<file path="src/rtl/instr_decode_stage.sv">
// Instruction decode stage with a two-entry output buffer (main + skid).
//
// Decodes the incoming RV32 instruction combinationally, classifies its format,
// extracts the sign-extended immediate and flags illegal encodings, then stores
// the result in a small FIFO. The oldest entry drives the outputs.
//
// Ports:
//   clk, rst                 rising-edge clock, asynchronous active-high reset
//   in_valid/in_ready        upstream handshake; in_ready depends on registered state only
//   in_instr, in_pc          raw instruction word and its address
//   flush                    drops every held entry; wins over a same-cycle accept/pop
//   out_valid/out_ready      downstream handshake
//   out_pc .. out_funct7     oldest entry: address and raw bit fields
//   out_imm, out_type        immediate and format (R=0 I=1 S=2 B=3 U=4 J=5 none=7)
//   out_illegal              illegal-encoding flag
//   out_exc_cause            ILLEGAL_CAUSE for illegal entries, 0 otherwise
module instr_decode_stage #(
  parameter bit          ENABLE_M      = 1'b0,
  parameter bit          ENABLE_CSR    = 1'b1,
  parameter logic [31:0] ILLEGAL_CAUSE = 32'd2
) (
  input  logic        clk,
  input  logic        rst,
  input  logic        in_valid,
  input  logic [31:0] in_instr,
  input  logic [31:0] in_pc,
  output logic        in_ready,
  input  logic        flush,
  input  logic        out_ready,
  output logic        out_valid,
  output logic [31:0] out_pc,
  output logic [6:0]  out_opcode,
  output logic [4:0]  out_rd,
  output logic [4:0]  out_rs1,
  output logic [4:0]  out_rs2,
  output logic [2:0]  out_funct3,
  output logic [6:0]  out_funct7,
  output logic [31:0] out_imm,
  output logic [2:0]  out_type,
  output logic        out_illegal,
  output logic [31:0] out_exc_cause
);

  localparam logic [2:0] TypeR    = 3'd0;
  localparam logic [2:0] TypeI    = 3'd1;
  localparam logic [2:0] TypeS    = 3'd2;
  localparam logic [2:0] TypeB    = 3'd3;
  localparam logic [2:0] TypeU    = 3'd4;
  localparam logic [2:0] TypeJ    = 3'd5;
  localparam logic [2:0] TypeNone = 3'd7;

  localparam logic [6:0] OpOp     = 7'b0110011;
  localparam logic [6:0] OpLoad   = 7'b0000011;
  localparam logic [6:0] OpImm    = 7'b0010011;
  localparam logic [6:0] OpJalr   = 7'b1100111;
  localparam logic [6:0] OpFence  = 7'b0001111;
  localparam logic [6:0] OpSystem = 7'b1110011;
  localparam logic [6:0] OpStore  = 7'b0100011;
  localparam logic [6:0] OpBranch = 7'b1100011;
  localparam logic [6:0] OpLui    = 7'b0110111;
  localparam logic [6:0] OpAuipc  = 7'b0010111;
  localparam logic [6:0] OpJal    = 7'b1101111;

  localparam logic [6:0] F7Base = 7'b0000000;
  localparam logic [6:0] F7Alt  = 7'b0100000;
  localparam logic [6:0] F7MulD = 7'b0000001;

  typedef struct packed {
    logic [31:0] pc;
    logic [6:0]  opcode;
    logic [4:0]  rd;
    logic [4:0]  rs1;
    logic [4:0]  rs2;
    logic [2:0]  funct3;
    logic [6:0]  funct7;
    logic [31:0] imm;
    logic [2:0]  typ;
    logic        illegal;
  } entry_t;

  localparam entry_t EntryReset = '{
    pc: 32'd0, opcode: 7'd0, rd: 5'd0, rs1: 5'd0, rs2: 5'd0, funct3: 3'd0,
    funct7: 7'd0, imm: 32'd0, typ: TypeNone, illegal: 1'b0
  };

  typedef enum logic [1:0] {StEmpty, StOne, StFull} state_e;

  state_e state_q, state_d;
  entry_t main_q, main_d;
  entry_t skid_q, skid_d;
  logic   rdy_q;
  entry_t dec;
  logic   accept, pop;

  // Combinational decode of the incoming word.
  always_comb begin
    logic [6:0] op;
    logic [2:0] f3;
    logic [6:0] f7;
    logic [31:0] ins;
    ins = in_instr;
    op  = ins[6:0];
    f3  = ins[14:12];
    f7  = ins[31:25];

    dec         = EntryReset;
    dec.pc      = in_pc;
    dec.opcode  = op;
    dec.rd      = ins[11:7];
    dec.rs1     = ins[19:15];
    dec.rs2     = ins[24:20];
    dec.funct3  = f3;
    dec.funct7  = f7;
    dec.typ     = TypeNone;
    dec.imm     = 32'd0;
    dec.illegal = (ins[1:0] != 2'b11);

    case (op)
      OpOp: begin
        dec.typ = TypeR;
        if (f7 == F7Base) begin
          // every funct3 is defined
        end else if (f7 == F7Alt) begin
          if (!(f3 == 3'b000 || f3 == 3'b101)) dec.illegal = 1'b1;
        end else if (f7 == F7MulD) begin
          if (!ENABLE_M) dec.illegal = 1'b1;
        end else begin
          dec.illegal = 1'b1;
        end
      end
      OpLoad, OpImm, OpJalr, OpFence, OpSystem: begin
        dec.typ = TypeI;
        dec.imm = {{20{ins[31]}}, ins[31:20]};
        if (op == OpLoad && (f3 == 3'b011 || f3 == 3'b110 || f3 == 3'b111)) dec.illegal = 1'b1;
        if (op == OpJalr && f3 != 3'b000) dec.illegal = 1'b1;
        // Shift-immediates reuse the upper imm bits as funct7.
        if (op == OpImm && f3 == 3'b001 && f7 != F7Base) dec.illegal = 1'b1;
        if (op == OpImm && f3 == 3'b101 && !(f7 == F7Base || f7 == F7Alt)) dec.illegal = 1'b1;
        if (op == OpSystem && f3 != 3'b000 && !ENABLE_CSR) dec.illegal = 1'b1;
      end
      OpStore: begin
        dec.typ = TypeS;
        dec.imm = {{20{ins[31]}}, ins[31:25], ins[11:7]};
        if (f3 > 3'b010) dec.illegal = 1'b1;
      end
      OpBranch: begin
        dec.typ = TypeB;
        dec.imm = {{19{ins[31]}}, ins[31], ins[7], ins[30:25], ins[11:8], 1'b0};
        if (f3 == 3'b010 || f3 == 3'b011) dec.illegal = 1'b1;
      end
      OpLui, OpAuipc: begin
        dec.typ = TypeU;
        dec.imm = {ins[31:12], 12'd0};
      end
      OpJal: begin
        dec.typ = TypeJ;
        dec.imm = {{11{ins[31]}}, ins[31], ins[19:12], ins[20], ins[30:21], 1'b0};
      end
      default: begin
        dec.typ     = TypeNone;
        dec.illegal = 1'b1;
      end
    endcase
  end

  // rdy_q keeps in_ready low during reset and for the first cycle until an edge sees rst low.
  assign in_ready  = rdy_q && (state_q != StFull);
  assign out_valid = (state_q != StEmpty);
  assign accept    = in_valid && in_ready;
  assign pop       = out_valid && out_ready;

  always_comb begin
    state_d = state_q;
    main_d  = main_q;
    skid_d  = skid_q;
    if (flush) begin
      state_d = StEmpty;
    end else begin
      unique case (state_q)
        StEmpty: begin
          if (accept) begin
            main_d  = dec;
            state_d = StOne;
          end
        end
        StOne: begin
          if (accept && pop) begin
            main_d = dec;
          end else if (accept) begin
            skid_d  = dec;
            state_d = StFull;
          end else if (pop) begin
            state_d = StEmpty;
          end
        end
        StFull: begin
          if (pop) begin
            main_d  = skid_q;
            state_d = StOne;
          end
        end
        default: state_d = StEmpty;
      endcase
    end
  end

  always_ff @(posedge clk or posedge rst) begin
    if (rst) begin
      state_q <= StEmpty;
      main_q  <= EntryReset;
      skid_q  <= EntryReset;
      rdy_q   <= 1'b0;
    end else begin
      state_q <= state_d;
      main_q  <= main_d;
      skid_q  <= skid_d;
      rdy_q   <= 1'b1;
    end
  end

  assign out_pc        = main_q.pc;
  assign out_opcode    = main_q.opcode;
  assign out_rd        = main_q.rd;
  assign out_rs1       = main_q.rs1;
  assign out_rs2       = main_q.rs2;
  assign out_funct3    = main_q.funct3;
  assign out_funct7    = main_q.funct7;
  assign out_imm       = main_q.imm;
  assign out_type      = main_q.typ;
  assign out_illegal   = main_q.illegal;
  assign out_exc_cause = main_q.illegal ? ILLEGAL_CAUSE : 32'd0;

endmodule

</file>
<file path="config.mk">
export PLATFORM = asap7
export DESIGN_NAME = instr_decode_stage
export DESIGN_NICKNAME = d
export VERILOG_FILES = /design/src/rtl/instr_decode_stage.sv
export SDC_FILE = /design/constraint.sdc
export NUM_CORES = 1
export LEC_CHECK = 0
export ABC_AREA = 1
export BUFFER_PORTS_ARGS = -buffer_cell BUFx2_ASAP7_75t_R
export CAP_MARGIN = 15
export CELL_PAD_IN_SITES_DETAIL_PLACEMENT = 2
export CELL_PAD_IN_SITES_GLOBAL_PLACEMENT = 2
export CORE_MARGIN = 1.2
export CORE_UTILIZATION = 41
export CORNER = BC
export CTS_CLUSTER_DIAMETER = 50
export DETAILED_ROUTE_END_ITERATION = 16
export PLACE_DENSITY = 0.95
export SETUP_SLACK_MARGIN = 20.0
export SKIP_LAST_GASP = 1
export SYNTH_ARGS = -nofsm -noshare
export SYNTH_HDL_FRONTEND = slang
export SYNTH_SLANG_ARGS = --single-unit
</file>
<file path="constraint.sdc">
# times in ps, capacitances in fF
create_clock -name clk -period 1685 [get_ports clk]
set_clock_uncertainty 5 [all_clocks]
set_input_delay 168.5 -clock clk [delete_from_list [all_inputs] [get_ports clk]]
set_output_delay 168.5 -clock clk [all_outputs]
set_load 1 [all_outputs]
</file>
<file path="asap7_excerpts/config.mk">
# Some lines of asap7/config.mk
# The design's config.mk overrides what is set with ?=.
export DONT_USE_CELLS          = *x1p*_ASAP7* *xp*_ASAP7*
export DONT_USE_CELLS          += SDF* ICG*
export PLACE_DENSITY ?= 0.60
export MIN_ROUTING_LAYER       ?= M2
export MIN_CLK_ROUTING_LAYER   ?= M4
export MAX_ROUTING_LAYER       ?= M7
</file>
<file path="asap7_excerpts/tech.lef">
# Some lines of asap7/lef/asap7_tech_1x_201209.lef
LAYER M1
  TYPE ROUTING ;
  DIRECTION VERTICAL ;
  PITCH 0.036 ;
  WIDTH 0.018 ;
END M1
LAYER M2
  TYPE ROUTING ;
  DIRECTION HORIZONTAL ;
  WIDTH 0.018 ;
  PITCH 0.045 0.036 ;
END M2
LAYER M3
  TYPE ROUTING ;
  DIRECTION VERTICAL ;
  PITCH 0.036 ;
  WIDTH 0.018 ;
END M3
LAYER M4
  TYPE ROUTING ;
  DIRECTION HORIZONTAL ;
  PITCH 0.048 ;
  WIDTH 0.024 ;
END M4
LAYER M5
  TYPE ROUTING ;
  DIRECTION VERTICAL ;
  PITCH 0.048 ;
  WIDTH 0.024 ;
END M5
LAYER M6
  TYPE ROUTING ;
  DIRECTION HORIZONTAL ;
  PITCH 0.064 ;
  WIDTH 0.032 ;
END M6
LAYER M7
  TYPE ROUTING ;
  DIRECTION VERTICAL ;
  PITCH 0.064 ;
  WIDTH 0.032 ;
  TYPE ROUTING ;
  DIRECTION VERTICAL ;
END M7
# Some lines of asap7/lef/asap7sc7p5t_28_R_1x_220121a.lef
SITE asap7sc7p5t
  CLASS CORE ;
  SIZE 0.054 BY 0.270 ;
END asap7sc7p5t
</file>
<file path="asap7_excerpts/setRC.tcl">
# Some lines of asap7/setRC.tcl
# Resistance in kohm and capacitance in fF, per um of wire. Final timing uses extracted values instead.
set_layer_rc -layer M2 -resistance 4.62311E-02 -capacitance 1.84542E-01
set_layer_rc -layer M3 -resistance 3.63251E-02 -capacitance 1.53955E-01
set_layer_rc -layer M4 -resistance 2.03083E-02 -capacitance 1.89434E-01
set_layer_rc -layer M5 -resistance 1.93005E-02 -capacitance 1.71593E-01
set_layer_rc -layer M6 -resistance 1.18619E-02 -capacitance 1.76146E-01
set_layer_rc -layer M7 -resistance 1.25311E-02 -capacitance 1.47030E-01
set_wire_rc -signal -resistance 3.23151E-02 -capacitance 1.73323E-01
set_wire_rc -clock -resistance 5.13971E-02 -capacitance 1.44549E-01
</file>
<file path="asap7_excerpts/cells.lib">
/* Parts of the Liberty data used for synthesis and timing (excerpt, values as in the source).
   Cells: for some kinds of gate, the type with the most instances after synthesis of run 1. It also
   covers part of the worst setup path after synthesis of run 1. Some of that path's arcs have their
   delay table, in full. All files have the units and conditions of the first. Other cells,
   attributes and tables are omitted. */
/* asap7/lib/NLDM/asap7sc7p5t_AO_RVT_FF_nldm_211120.lib.gz */
library (asap7sc7p5t_AO_RVT_FF_nldm_211120) {
  delay_model : table_lookup;
  capacitive_load_unit (1,ff);
  leakage_power_unit : "1pW";
  time_unit : "1ps";
  voltage_unit : "1V";
  nom_temperature : 0;
  nom_voltage : 0.77;
  operating_conditions (PVT_0P77V_0C) {
    process : 1;
    temperature : 0;
    voltage : 0.77;
  }
  cell (AO21x1_ASAP7_75t_R) {
    area : 0.08748;
    leakage_power () {
      value : 82.0151;
    }
    pin (Y) {
      direction : output;
      function : "(A1 * A2) + (B)";
    }
    pin (A1) {
      direction : input;
      capacitance : 0.620008;
      rise_capacitance : 0.620008;
      fall_capacitance : 0.611597;
    }
    pin (A2) {
      direction : input;
      capacitance : 0.634173;
      rise_capacitance : 0.634173;
      fall_capacitance : 0.634001;
    }
    pin (B) {
      direction : input;
      capacitance : 0.634463;
      rise_capacitance : 0.626818;
      fall_capacitance : 0.634463;
    }
  }
}
/* asap7/lib/NLDM/asap7sc7p5t_INVBUF_RVT_FF_nldm_220122.lib.gz */
library (asap7sc7p5t_INVBUF_RVT_FF_nldm_211120) {
  lu_table_template (delay_template_7x7_x1) {
    variable_1 : input_net_transition;
    variable_2 : total_output_net_capacitance;
  }
  cell (BUFx2_ASAP7_75t_R) {
    area : 0.0729;
    leakage_power () {
      value : 86.9786;
    }
    pin (Y) {
      direction : output;
      function : "A";
      timing () {
        related_pin : "A";
        timing_sense : positive_unate;
        timing_type : combinational;
        cell_fall (delay_template_7x7_x1) {
          index_1 ("5, 10, 20, 40, 80, 160, 320");
          index_2 ("1.44, 2.88, 5.76, 11.52, 23.04, 46.08, 92.16");
          values ( \
            "13.3951, 15.6055, 19.421, 26.363, 39.8217, 66.6058, 120.096", \
            "15.033, 17.2451, 21.0313, 27.9712, 41.4448, 68.2199, 121.71", \
            "18.1586, 20.3794, 24.1683, 31.066, 44.5322, 71.325, 124.821", \
            "22.9131, 25.2633, 29.1814, 36.1697, 49.6531, 76.4239, 129.922", \
            "29.5341, 32.0679, 36.0939, 43.2757, 56.7233, 83.4518, 136.725", \
            "38.7051, 41.5085, 45.8997, 53.2235, 66.7106, 93.3994, 146.873", \
            "51.8613, 55.0698, 59.9474, 67.7138, 81.4166, 108.192, 161.789" \
          );
        }
      }
    }
    pin (A) {
      direction : input;
      capacitance : 0.577042;
      rise_capacitance : 0.577042;
      fall_capacitance : 0.576706;
    }
  }
  cell (INVx1_ASAP7_75t_R) {
    area : 0.04374;
    leakage_power () {
      value : 32.6162;
    }
    pin (Y) {
      direction : output;
      function : "!A";
    }
    pin (A) {
      direction : input;
      capacitance : 0.683716;
      rise_capacitance : 0.683678;
      fall_capacitance : 0.683716;
    }
  }
}
/* asap7/lib/NLDM/asap7sc7p5t_SIMPLE_RVT_FF_nldm_211120.lib.gz */
library (asap7sc7p5t_SIMPLE_RVT_FF_nldm_250407) {
  cell (NOR2x1_ASAP7_75t_R) {
    area : 0.08748;
    cell_leakage_power : 45.8729;
    leakage_power () {
      value : 45.8729;
    }
    pin (Y) {
      direction : output;
      function : "(!A * !B)";
    }
    pin (A) {
      direction : input;
      capacitance : 1.08944;
      rise_capacitance : 1.05275;
      fall_capacitance : 1.08944;
    }
    pin (B) {
      direction : input;
      capacitance : 1.10419;
      rise_capacitance : 1.10419;
      fall_capacitance : 1.10223;
    }
  }
}
/* asap7/lib/NLDM/asap7sc7p5t_SEQ_RVT_FF_nldm_220123.lib */
library (asap7sc7p5t_SEQ_RVT_FF_nldm_220123) {
  lu_table_template (delay_template_7x7) {
    variable_1 : input_net_transition;
    variable_2 : total_output_net_capacitance;
  }
  cell (DFFASRHQNx1_ASAP7_75t_R) {
    area : 0.37908;
    leakage_power () {
      value : 190.671;
    }
    pin (QN) {
      direction : output;
      function : "IQN";
      timing () {
        related_pin : "CLK";
        timing_sense : non_unate;
        timing_type : rising_edge;
        cell_fall (delay_template_7x7) {
          index_1 ("5, 10, 20, 40, 80, 160, 320");
          index_2 ("0.72, 1.44, 2.88, 5.76, 11.52, 23.04, 46.08");
          values ( \
            "36.5224, 40.4407, 46.7566, 56.3899, 71.9257, 99.6584, 153.253", \
            "38.0546, 41.9779, 48.2945, 57.9249, 73.4601, 101.169, 154.744", \
            "40.8568, 44.7739, 51.0991, 60.73, 76.2625, 103.966, 157.508", \
            "45.0069, 48.9207, 55.2367, 64.8754, 80.4174, 108.155, 161.747", \
            "50.5199, 54.4289, 60.7485, 70.3828, 85.9414, 113.695, 167.257", \
            "57.7569, 61.6462, 67.9493, 77.5765, 93.1119, 120.851, 174.49", \
            "66.8251, 70.6945, 76.9778, 86.5942, 102.135, 129.85, 183.41" \
          );
        }
      }
    }
    pin (CLK) {
      direction : input;
      capacitance : 0.503152;
      rise_capacitance : 0.503152;
      fall_capacitance : 0.502958;
    }
    pin (D) {
      direction : input;
      capacitance : 0.623429;
      rise_capacitance : 0.623429;
      fall_capacitance : 0.620511;
    }
    pin (RESETN) {
      direction : input;
      capacitance : 0.802909;
      rise_capacitance : 0.802909;
      fall_capacitance : 0.800303;
    }
    pin (SETN) {
      direction : input;
      capacitance : 1.16446;
      rise_capacitance : 1.16211;
      fall_capacitance : 1.16446;
    }
    ff (IQN,IQNN) {
      clear : "!SETN";
      clocked_on : "CLK";
      next_state : "!D";
      preset : "!RESETN";
    }
  }
}
</file>
The excerpt's cells in the synthesized netlist of run 1
Cells by type: AO21x1 (number 234, area 20.470 um^2); DFFASRHQNx1 (number 203, area 76.953 um^2); NOR2x1 (number 188, area 16.446 um^2); INVx1 (number 131, area 5.730 um^2); BUFx2 (number 82, area 5.978 um^2); types not in the excerpt (25) (number 329, area 34.467 um^2); total (number 1167, area 160.045 um^2).

Cell delays on the worst setup path before layout of run 1
OpenSTA, ideal clock, no wires.

Path kind: register -> output. Launch clock arrival: 0.0 ps.

Arcs: DFFASRHQNx1 (timing arc CLK -> QN, edges rise -> fall, input transition 0.0 ps, load capacitance 4.63 fF, arc delay 51.1 ps); INVx2 (timing arc A -> Y, edges fall -> rise, input transition 35.1 ps, load capacitance 3.96 fF, arc delay 16.2 ps); NAND2x2 (timing arc B -> Y, edges rise -> fall, input transition 19.9 ps, load capacitance 6.38 fF, arc delay 14.6 ps); BUFx2 (timing arc A -> Y, edges fall -> fall, input transition 19.9 ps, load capacitance 7.87 fF, arc delay 26.7 ps); BUFx2 (timing arc A -> Y, edges fall -> fall, input transition 22.5 ps, load capacitance 6.24 fF, arc delay 25.4 ps); BUFx2 (timing arc A -> Y, edges fall -> fall, input transition 18.7 ps, load capacitance 12.96 fF, arc delay 32.3 ps); AND2x2 (timing arc A -> Y, edges fall -> fall, input transition 34.8 ps, load capacitance 1.00 fF, arc delay 23.0 ps).

Arrival time: 189.3 ps. Data required time: 1511.5 ps. Path slack: 1322.2 ps.

==> run summary, run 1 <==
The run finished with clean final reports. In this run the remaining antenna-violating nets after routing total 0. For the pin with the worst max-slew slack, the measured transition is 301 ps.

The pre-CTS setup slack came out at 1140 ps. Along the worst path, the maximum fanout reaches 73. The number of nets in the finished design is approximately 1.6k. The number of top-level pins came out at 203.

Adding up every negative setup slack in the final design gives 0 ps. The stage delay of the slowest cell on the critical path is around 100 ps. The endpoint identified for the worst register-to-register timing path is out_illegal$_DFFE_PP0P_.

The die area came out at 491 sq um. The peak supply drop is 667 uV. Global routing consumed, on the M2 layer, 21.8% of the routing resources. The M4 wire length is 300 microns.

Synthesis produced a netlist whose cell count is ~1.2k. TritonCTS built the clock tree. The number of antenna diodes in the final layout is 0. The number of levels the H-tree was split into came out at 1.

The design internal power is between 0.4 and 0.5 mW. The class of the worst hold path is reg2reg. For this block, the routed nets add up to approximately 4000 microns of wire. The number of cells traversed by the worst register-to-register path is 10. Across the run, the number of max-cap violations was 0.

In the global route stage, M4 resource usage came out at 2.33%. The number of placed instances, taps included is 1607. The length of routed M3 wiring came out at about 2100 microns. The detailed router finished its first iteration with approximately 280 violations.

Among all stages on the critical path, the largest delay is contributed by NAND2x2. The global routing usage summed across all routing layers is 9.84%. The placeable core region came out at 383 sq um. The share of the clock period used by the worst path came out at a little over a third.

The library cells used most frequently in the layout, excluding fill and tap cells, are 233 x AO21x1, 204 x TIEHIx1, 203 x DFFASRHQNx1. The congestion estimate from routability-driven global placement came to roughly 0.54. The quantity of I/O buffers inserted on ports came out at 171. The startpoint identified for the worst register-to-register timing path is state_q[0]$_DFFE_PP0P_. The die extent in y came out at 22.2 microns. Registers are responsible for about 46% of the overall power.

The final critical path time including I/O delays and setup came out at just under 600 ps. The final-report hold violation count is 0. The floorplan die width came out at about 22 microns.

The insertion delay of the later-clocked pin in the worst-skew pair came out at between 70 and 80 ps. In this run the register-to-register setup slack is roughly 1100 ps. The library cell used most frequently in the layout, excluding fill and tap cells, is AO21x1. The type of element launching the critical path is a flip-flop. Summed over all nets, the switching power comes to 0.204 mW.

After synthesis, the cell types taking the most area are DFFASRHQNx1 48%, AO21x1 13%, NOR2x1 10%. The first-pass GRT wire length came out at roughly 6300 microns. The quantity of hold-fixing buffers added after cts came out at 0.

The global routing stage identified its most utilized layer as M2. Fill cells in the final layout number ~2.5k. The total iterations of the first detailed-routing run came out at 4.

The tree is rooted in a BUFx4. The ratio of routed vias to standard cells is approximately 7. The worst-case clock buffer depth came out at 3.

Counting the buffers created by CTS gives 25. The count of standard-cell rows is 72. The worst hold path begins at skid_q[2]$_DFFE_PP1P_. The finished layout holds approximately 1.7k standard cells, fillers aside. The M3 usage in global routing came out at a little over a fifth. The power density over the cells came out at 3510 mW/mm^2. The effective utilization at floorplan is between 40% and 50%. The number of max-slew violations in the final report came to 0.

The setup slack after layout is between 1000 and 1500 ps. The share of total power in combinational logic came out at slightly below 30%. The worst hold margin came out at between 30 and 40 ps. The total leakage power came out at approximately 84 nW. The worst path arrival time came out at 636 ps. The fraction of final layout cells sized beyond drive strength 1 is 19.6%.

In this run the biggest area consumer among cell types represents between 40% and 50% of the synthesized area. The critical path goes through NAND2x2, AND3x4, NOR2x1, NOR2x2, AND2x4, INVx3, BUFx16f, AOI21x1, OAI21x1, NAND2x1. The post-detailed-placement cell area came out at approximately 180 sq um. Setup violations remaining at the end of the flow were counted as 0. Clock-pin slew was measured on the worst setup and hold paths at between 10 and 15 ps. The path with the worst hold slack has its endpoint at skid_q[2]$_DFFE_PP1P_. The total clock sinks came out at 203. The path type of the worst setup path is reg2reg. The post-cts gate resize count came out at 0. In the final routing, the length of wire on M2 measures approximately 1500 microns. The cell area after synthesis came out at ~160 sq um.

The area growth from synthesis to layout came out at 16.1%. The maximum operating frequency is about 1700 MHz. The worst setup path is captured at a flip-flop. Counting flops and latches in the post-synthesis netlist gives roughly 200. The endpoint required time on the critical path is roughly 1700 ps. Detailed placement finished with a half-perimeter wire length of between 2000 and 3000 microns. The leading area contributor after synthesis is DFFASRHQNx1. The fraction of the yosys area taken by sequential cells is just under 50%. In this run, distinct cell masters in the synthesized netlist total 30. Entering global routing, the biggest net connects approximately 130 pins. After detailed routing, the average wire length per cell comes to about 2.5 microns. The number of warnings issued by yosys came out at 1. The number of stages on the worst hold path is 1. The total overflow left after global routing is 0. Of the total power, the clock network draws between 20% and 30%. Setup repair after global routing left no endpoint under its margin.

After detailed routing, the number of remaining DRC violations is 0. The worst relative slew slack came out at between 5 and 6%. The finished cells cover ~190 sq um. The number of global-route vias before repair was around 11k. The mean instance size in the synthesized netlist came out at roughly 0.14 sq um. Net switching is a little under a third of the power. Across all layers, the routed design uses approximately 12k vias. The number of buffers inserted to repair setup after CTS came out at 0.
worst max-delay path, delay by kind of cell (launching register included):
family,cells,cell delay [ps]
and+or+nand+nor,6,301
buffers and inverters,2,84
DFF,1,63
AOI/OAI and AO/OA,2,35
routing by layer:
metal  vias to the layer above  part of all wire, %
M1                        4170                    -
M2                        6707                   38
M3                         570                   51
M4                         148                  7.4
M5                           0                  3.9
M6                           0                    0
M7                           -                    0
through the flow:
step	total power [mW]	utilization (%)
after CTS	0.656	48.4
final	0.652	48.5
after floorplan	0.444	-
after detailed placement	0.498	46.7
after global routing	0.676	48.5
after global placement	0.491	46.6
cell usage after synthesis (all sizes together):
library cell / number
OR4: 1
NAND2: 28
OA21: 34
AND4: 1
DFFASRHQN: 203
NOR3: 2
OAI21: 75
TIELO: 1
XOR2: 1
AOI21: 22
AO21: 234
INV: 134
NAND3: 6
BUF: 113
TIEHI: 1
AO221: 1
OAI22: 8
AND2: 29
AND3: 73
NOR2: 190
AOI22: 10
cells by family (layout without fill, tap and decap cells):
family | after synthesis | count (layout) | synth area share [%]
AO/OA/AOI/OAI | 384 | 384 | 23.8
XOR/XNOR | 1 | 1 | 0.100
buffers and inverters | 247 | 356 | 9.33
flip-flops | 203 | 203 | 48.1
other | 2 | 235 | 0.0547
AND/OR/NAND/NOR | 330 | 330 | 18.7
cell type report:
cell class	count	area (sq um)	share of cell area [%]
inverters	134	5.95	3.20
repair buffers	177	13.9	7.46
tie cells	235	10.3	5.53
multi-input cells	715	68.1	36.7
well taps	144	4.20	2.26
clock buffers	45	6.39	3.44
flip-flops and latches	203	77.0	41.4
power by group through the flow:
stage / clock network [mW] / registers (mW) / logic (mW)
after floorplan: 0 / 0.302 / 0.142
after global placement: 0 / 0.303 / 0.188
after detailed placement: 0 / 0.305 / 0.192
after CTS: 0.161 / 0.302 / 0.194
after global routing: 0.167 / 0.305 / 0.204
final: 0.159 / 0.302 / 0.192
state kept, by name (all words and copies together), names as in the netlist:
| name | count |
|---|---|
| out_rd | 5 |
| out_type | 3 |
| out_opcode | 7 |
| out_funct7 | 7 |
| skid_q | 100 |
| out_rs1 | 5 |
| out_pc | 32 |
| out_illegal | 1 |
| out_funct3 | 3 |
| rdy_q | 1 |
| out_rs2 | 5 |
| out_imm | 32 |
| state_q | 2 |
worst max path at each step:
stage	slack, ps	cells after the start	end	start
2_1_floorplan	980	1	out_type[0]$_DFFE_PP1P_	rst
3_3_place_gp	1132	9	out_illegal$_DFFE_PP0P_	state_q[0]$_DFFE_PP0P_
3_5_place_dp	1140	10	out_illegal$_DFFE_PP0P_	state_q[0]$_DFFE_PP0P_
4_1_cts	1133	10	out_illegal$_DFFE_PP0P_	state_q[0]$_DFFE_PP0P_
5_1_grt	1077	10	out_illegal$_DFFE_PP0P_	state_q[0]$_DFFE_PP0P_
6_report	1099	10	out_illegal$_DFFE_PP0P_	state_q[0]$_DFFE_PP0P_
Power figures use the tool's default switching activity.
==> run 2, diff against run 1 <==
--- a/config.mk
+++ b/config.mk
@@ -5,17 +5,17 @@
 export SDC_FILE = /design/constraint.sdc
 export NUM_CORES = 1
 export LEC_CHECK = 0
-export ABC_AREA = 1
+export ABC_AREA = 0
 export BUFFER_PORTS_ARGS = -buffer_cell BUFx2_ASAP7_75t_R
 export CAP_MARGIN = 15
 export CELL_PAD_IN_SITES_DETAIL_PLACEMENT = 2
 export CELL_PAD_IN_SITES_GLOBAL_PLACEMENT = 2
 export CORE_MARGIN = 1.2
-export CORE_UTILIZATION = 41
+export CORE_UTILIZATION = 35
 export CORNER = BC
 export CTS_CLUSTER_DIAMETER = 50
 export DETAILED_ROUTE_END_ITERATION = 16
-export PLACE_DENSITY = 0.95
+export PLACE_DENSITY = 0.9
 export SETUP_SLACK_MARGIN = 20.0
 export SKIP_LAST_GASP = 1
 export SYNTH_ARGS = -nofsm -noshare
==> constraint.sdc (replaced) <==
# times in ps, capacitances in fF
create_clock -name clk -period 491 [get_ports clk]
set_clock_uncertainty 5 [all_clocks]
set_input_delay 49.1 -clock clk [delete_from_list [all_inputs] [get_ports clk]]
set_output_delay 49.1 -clock clk [all_outputs]
set_load 1 [all_outputs]
==> run 2 against run 1 <==
Against the previous run:
- the flow now finishes with violations (slew limit)
- sequential share of layout area rose by 0.30 points
- maximum frequency rose by 60%
- synthesized cell count fell by 12%
- first-iteration DRC count fell by 7.1%
- critical endpoint is now skid_q[53]$_DFFE_PP0P_
==> run summary, run 2 <==
The flip-flop count of the largest register after layout is 100. The class of the worst hold path is in2reg. During I/O placement, the number of pins put on the boundary was between 200 and 250. Clock-pin slew was measured on the worst setup and hold paths at 12 ps. The max-cap violation count is 0. The pin count of the biggest net entering global routing is roughly 140.

The share of total power in the clock network came out at approximately 30%. The synthesized-area fraction occupied by and/or/nand/nor cells came out at between 10% and 20%. The fraction of final layout cells sized beyond drive strength 1 is around 35%. The worst relative slew slack is -18.4%. The worst setup path is captured at a flip-flop.

The number of design-rule violations left by the first detailed-router iteration is 263. The first detailed-routing pass ran for 5 iterations. The switching share of power is 29.5%. The cell type group with the largest total delay on the critical path is simple AND/OR/NAND/NOR gates. By instance count, the leading cell after synthesis is DFFASRHQNx1. The number of cells traversed by the worst register-to-register path is 6. The stage delay of the slowest cell on the critical path is a little under 70 ps. The cell area after synthesis came out at between 150 and 200 sq um. Of the total power, registers draw 45.9%.

The final antenna-violating net count came out at 0. The most frequent standard cell in the layout excluding fill and tap cells is BUFx2. The area growth from synthesis to layout came out at 22.6%.

The fraction of registers with async set/reset is 100%. The setup slack after layout is 124 ps. The maximum operating frequency came out at roughly 2700 MHz. The die extent in y came out at between 20 and 25 microns. The worst path arrival time is 418 ps. After Yosys synthesis, XOR and XNOR cells account for less than 1% of the synthesized area. The clock reaches the later pin of the worst-skew pair after roughly 70 ps. The overall routed net length is about 4200 microns.

The number of nets in the finished design came out at 1536. The critical path is of the reg2reg type. Port buffering added 171 buffers. Ranked by total cell area, the synthesized netlist is headed by DFFASRHQNx1 51%, NAND2x1 9.7%, OA21x2 5.8%. The clock tree from TritonCTS is built. The overflow left after global routing is 0. Summed over all nets, the half-perimeter wirelength after detailed placement is roughly 2600 microns. The number of cells produced by synthesis is around 1.0k. The checks that failed: slew limit. Among all flip-flop cells after synthesis, the most frequent one is DFFASRHQNx1. The fraction of the yosys area taken by sequential cells came out at roughly half.

Tracing the worst setup path back leads to its startpoint at state_q[1]$_DFFE_PP0P_. More flip-flops sit in one register than any other, and that register is skid_q. Once placement finished, the instance area stood at ~170 sq um. The placer congestion estimate came out at about 0.55. The adder and majority cell fraction of the synthesized area came out at 0%. The routed via count came out at roughly 11k. The signal on the critical path passes through INVx1, OR4x1, OR3x4, BUFx3, NAND2x1, OA21x2. The finished layout cell area is around 180 sq um. After floorplanning, the core was divided into 76 placement rows.

The design internal power is 1.22 mW. The final instance count without filler cells is around 1.6k. The clock drives around 200 sinks. The number of global-route vias before repair was between 10k and 15k.

The transition at the pin with the smallest max-transition slack came out at 379 ps. Combinational logic is responsible for 24.0% of the overall power. The mean instance size in the synthesized netlist is between 0.1 and 0.15 sq um.

CTS built an H-tree with a depth of 1. The effective utilization at floorplan came out at 35.4%. The total number of cells along the worst setup path came out at 6.

For the final routed database, the setup TNS stands at 0 ps. The end of the worst register-to-register path is skid_q[53]$_DFFE_PP0P_. The critical register-to-register path startpoint is state_q[1]$_DFFE_PP0P_. In this run the post-CTS setup repair buffer count came out at 0. The number of remaining DRC errors is 0. Counting instances in the post-synthesis netlist gives the leading cell types as 203 x DFFASRHQNx1, 167 x NAND2x1, 133 x INVx1.

The first-pass GRT wire length is 6440 microns. The endpoint of the worst hold-timing path is skid_q[57]$_DFFE_PP0P_. The endpoint required time on the critical path came out at roughly 540 ps.

The flip-flop and latch count after synthesis came out at about 200. The power density over the cells is 9350 mW/mm^2. For this run, the number of Yosys warnings is 1. The pre-CTS setup slack came out at between 150 and 200 ps.

The worst setup path is launched from a flip-flop. The floorplan die width is ~23 microns. Setup repair after global routing left no endpoint under its margin.

The worst-case clock buffer depth came out at 3. For this design the total switching power over the nets is 0.508 mW. The ratio of routed vias to standard cells is 7.03. The startpoint identified for the worst hold timing path is in_instr[8]. The largest total area in the synthesized netlist belongs to DFFASRHQNx1.

0 antenna diodes ended up in the layout. By area, the combinational part of the netlist is dominated by compound AO/OA/AOI/OAI gates. The final critical path time including I/O delays and setup is between 300 and 400 ps. The routed wire length per instance came out at 2.60 microns. The share of the synthesized area in compound gates (AO/OA/AOI/OAI) is about a quarter. Together, buffers and inverters on the worst path number 2. Leaving out fill and tap cells, the most frequent cells in the layout are 293 x BUFx2, 204 x TIEHIx1, 203 x DFFASRHQNx1.

After synthesis, the largest area contributor takes up between 50% and 60% of total cell area. The final setup violation count is 0. TritonCTS created 25 clock buffers. Along the worst hold path, the cell count comes to 3. The buffer cell driving the clock tree root is BUFx4.

The slowest cell on the critical path is BUFx3. The placeable core region came out at 424 sq um. The die covers 535 sq um.

The total leakage power came out at 89.3 nW. The share of the clock period used by the worst path is between 70 and 80%. The flow ran to the end, but the final reports show violations.

Once placement completed, the tool counted placed cells totaling 1482. The number of max-slew violations in the final report is between 90 and 100. The global routing usage summed across all routing layers is under 10%.

The minimum setup slack among reg-to-reg paths is 124 ps. The count of distinct cell types in the synthesized netlist is 38. The peak supply drop is about 2700 uV. The final-report hold violation count came out at 0. Of all nets on the critical path, the largest fanout is 81.
-- run 2: power groups by stage --
stage	sequential, mW	combinational [mW]	clock [mW]
2_1_floorplan	0.796	0.277	0
3_3_place_gp	0.798	0.384	0
3_5_place_dp	0.802	0.390	0
4_1_cts	0.791	0.412	0.521
5_1_grt	0.798	0.437	0.546
6_report	0.792	0.414	0.518
-- run 2: worst max-delay path by stage --
stage,to,slack [ps]
after global placement,out_pc[6]$_DFFE_PP0P_,173
after floorplan,out_type[0]$_DFFE_PP1P_,168
after CTS,out_pc[8]$_DFFE_PP0P_,162
final,skid_q[53]$_DFFE_PP0P_,124
after global routing,skid_q[51]$_DFFE_PP0P_,129
after detailed placement,out_pc[7]$_DFFE_PP0P_,167
-- run 2: worst min-delay path: cells and delay by family --
family	cells	cell delay (ps)
AO/OA/AOI/OAI	1	17
buffers and inverters	2	27
-- run 2: cells by family after synthesis --
logic type / Yosys count
simple gates: 237
compound gates: 336
buf+inv: 245
xor+xnor: 2
flops: 203
other cells: 2
-- run 2: final cells by class --
cell class              instances  area, sq um
fillers                      2656          240
flip-flops and latches        203         77.0
multi-input cells             575         59.2
repair buffers                293         21.8
tie cells                     235         10.3
inverters                     134         5.92
clock buffers                  41         5.79
well taps                     152         4.43
clock inverters                 1        0.102
-- run 2: repair_timing --
| action | 4_1_cts | 5_1_grt |
|---|---|---|
| resized for setup | 0 | 0 |
| hold buffers | 107 | 3 |
| endpoints found under the hold margin | 129 | 3 |
| endpoints found under the setup margin | 0 | 0 |
-- run 2: metrics by stage --
stage	hold slack (ps)	power [mW]	util, %
floorplan	31.5	1.07	-
global placement	32.4	1.18	40.2
detailed placement	33.0	1.19	40.2
CTS	0.924	1.72	43.4
global route	0.0329	1.78	43.5
finish	5.87	1.72	43.5
-- run 2: routing by layer --
metal,wire length (microns),global-route usage [%],up-vias
M6,0,0,0
M5,135,2.08,0
M1,-,-,4057
M3,2240,20.6,644
M7,0,0,-
M2,1520,20.2,6630
M4,349,2.09,153
==> run 3, diff against run 2 <==
--- a/config.mk
+++ b/config.mk
@@ -11,11 +11,11 @@
 export CELL_PAD_IN_SITES_DETAIL_PLACEMENT = 2
 export CELL_PAD_IN_SITES_GLOBAL_PLACEMENT = 2
 export CORE_MARGIN = 1.2
-export CORE_UTILIZATION = 35
+export CORE_UTILIZATION = 38
 export CORNER = BC
 export CTS_CLUSTER_DIAMETER = 50
 export DETAILED_ROUTE_END_ITERATION = 16
-export PLACE_DENSITY = 0.9
+export PLACE_DENSITY = 0.93
 export SETUP_SLACK_MARGIN = 20.0
 export SKIP_LAST_GASP = 1
 export SYNTH_ARGS = -nofsm -noshare
==> constraint.sdc (replaced) <==
# times in ps, capacitances in fF
create_clock -name clk -period 380 [get_ports clk]
set_clock_uncertainty 5 [all_clocks]
set_input_delay 38 -clock clk [delete_from_list [all_inputs] [get_ports clk]]
set_output_delay 38 -clock clk [all_outputs]
set_load 1 [all_outputs]
==> run 3 against run 2 <==
Against the previous run:
- total power up 40%
- register-to-register slack worse by 59 ps
- maximum frequency increased by 17%
- the flow still finishes with violations (slew limit)
- cell count grew 3.6%
- wire length grew 7.5%
- first-iteration DRC count is 14% higher
==> run summary, run 3 (synthesis results as in run 2) <==
At the end of routability-driven placement, the weighted congestion stood at between 0.5 and 0.6. The class of the worst hold path is in2async. In this run the top signal layer used is M5. The number of max-slew violations in the final report came out at 6. The pin count of the biggest net entering global routing is between 100 and 150. In this run, the number of DRC markers left after iteration 0 of detailed routing was between 300 and 400.

TritonCTS built the clock tree. The fraction of final layout cells sized beyond drive strength 1 came out at a little under two fifths. The max-cap violation count came out at 0. The overflow left after global routing came out at 0. Power spread over the standard cell area amounts to around 13000 mW/mm^2. The critical path starts at state_q[1]$_DFFE_PP0P_. The flow ran to the end, but the final reports show violations. The number of cells traversed by the worst register-to-register path is 7. The routed via count came out at roughly 12k. The total inserted antenna cells is 0. At the end of the flow, the number of nets in the layout was approximately 1.6k. The sum of net half-perimeters after detailed placement came out at around 2700 microns. The M4 wire length is 363 microns.

The register with the highest flop count is skid_q. In this run the standard cell core region covers just under 400 sq um. The count of standard-cell rows came out at 73. The transition at the pin with the smallest max-transition slack came out at 321 ps. STA classifies the critical path startpoint as a flip-flop. The quantity of I/O buffers inserted on ports came out at approximately 170.

The worst hold margin is ~0.70 ps. In this run the number of H-tree levels came out at 1. The most frequent standard cell in the layout excluding fill and tap cells is BUFx2.

In this run the remaining antenna-violating nets after routing total 0. Derived from the worst setup path, the maximum achievable clock frequency is 3180 MHz. The total leakage power is ~96 nW.

The number of global-route vias before repair is around 12k. The length of routed M3 wiring is ~2400 microns. The worst register-to-register path ends at skid_q[73]$_DFFE_PP0P_.

The critical register-to-register path startpoint is state_q[1]$_DFFE_PP0P_. The final critical path time including I/O delays and setup came out at roughly 310 ps. Measured against its own limit, the worst slew margin works out to -0.426%. The floorplan die width is 22.3 microns.

The global routing usage summed across all routing layers came out at 10.8%. STA classifies the critical path endpoint as a flip-flop. The flip-flop count of the largest register after layout came out at 100. The die extent in y is between 20 and 25 microns. The final-report hold violation count is 0.

After clock tree synthesis, the clock-pin slew on the worst setup and hold paths is approximately 12 ps. Setup repair after global routing left no endpoint under its margin. The path type of the worst setup path is reg2reg. The summed negative setup slack over all endpoints came out at 0 ps. The top cell types in the final layout, fill and taps aside, are 342 x BUFx2, 204 x TIEHIx1, 203 x DFFASRHQNx1. The endpoint required time on the critical path is around 430 ps. After detailed routing, the average wire length per cell comes to about 2.7 microns. The final layout contains routed wiring with a total length of between 4000 and 5000 microns. The worst-case clock buffer depth is 3. The final reports fail on slew limit. The worst path arrival time is 364 ps. The share of the clock period used by the worst path came out at approximately 83%. The area growth from synthesis to layout came out at 27.0%. The total iterations of the first detailed-routing run came out at 4.

The number of top-level pins is 203. Post-CTS timing repair inserted 0 buffers for setup. The effective utilization at floorplan is 38.5%. The maximum fanout along the worst path came out at between 60 and 70. The tree is rooted in a BUFx4. The post-cts gate resize count is 0.

The total clock sinks came out at approximately 200. The insertion delay of the later-clocked pin in the worst-skew pair is 72 ps. The die area is 497 sq um. In the final routing, the length of wire on M2 measures 1640 microns. The number of buffers created by CTS is 26. The number of remaining DRC errors came out at 0. The ratio of routed vias to standard cells came out at slightly above 7.

The final setup violation count is 0. The first-pass GRT wire length came out at just under 7000 microns. The peak supply drop came out at ~3500 uV.

The worst register-to-register path has a setup slack of between 60 and 70 ps.
-- run 3: cell types whose count changed in the layout (fill, tap and decap cells not counted) --
cell / before / now
BUFx12: 1 / 2
BUFx2: 293 / 342
BUFx8: 25 / 37
BUFx6f: 4 / 7
BUFx24: 0 / 1
INVx5: 1 / 0
-- run 3: worst max path at each step --
stage | end | slack (ps)
final | skid_q[73]$_DFFE_PP0P_ | 66
after global routing | skid_q[73]$_DFFE_PP0P_ | 58
after CTS | skid_q[77]$_DFFE_PP0P_ | 103
after detailed placement | skid_q[26]$_DFFE_PP0P_ | 91
after global placement | skid_q[28]$_DFFE_PP0P_ | 100
after floorplan | out_type[0]$_DFFE_PP1P_ | 68
-- run 3: critical path, cell delays in order (launching register included) --
cell and delay, ps:
DFFASRHQNx1 49, INVx1 17, OR4x1 37, OR3x4 51, BUFx24 32, NAND2x1 26
OA21x2 19, BUFx2 13
-- run 3: per-stage QoR --
stage / area, sq um / instances / worst slack (ps) / util, % / total power, mW
floorplan: 161 / 1258 / 68.0 / - / 1.39
global placement: 171 / 1480 / 100 / 43.8 / 1.53
detailed placement: 171 / 1480 / 90.8 / 43.8 / 1.54
CTS: 191 / 1693 / 103 / 48.9 / 2.40
global route: 191 / 1693 / 58.2 / 48.9 / 2.48
finish: 191 / 1693 / 65.7 / 48.9 / 2.41
-- run 3: layout make-up --
type                       count  area (sq um)
sequential                   203          77.0
multi-input combinational    575          59.2
fill                        2550           200
tap                          146          4.26
clock buffer                  48          7.68
timing repair buffer         352          26.7
inverter                     134          5.92
tie                          235          10.3
-- run 3: where the power goes --
part	total (mW)	internal (mW)	switching, mW
Sequential	1.03	0.922	0.104
Combinational	0.573	0.298	0.275
Clock	0.812	0.511	0.301
Total	2.41	1.73	0.680
-- run 3: repair_timing --
action	4_1_cts	5_1_grt
hold endpoints to repair	189	0
endpoints found under the setup margin	0	0
hold buffers	165	0
-- run 3: routing by layer --
metal  vias to the layer above  global-route usage [%]
M7                           -                       0
M6                           0                       0
M5                           0                    2.23
M4                         142                    2.34
M3                         729                    24.0
M2                        6979                    23.4
M1                        4182                       -
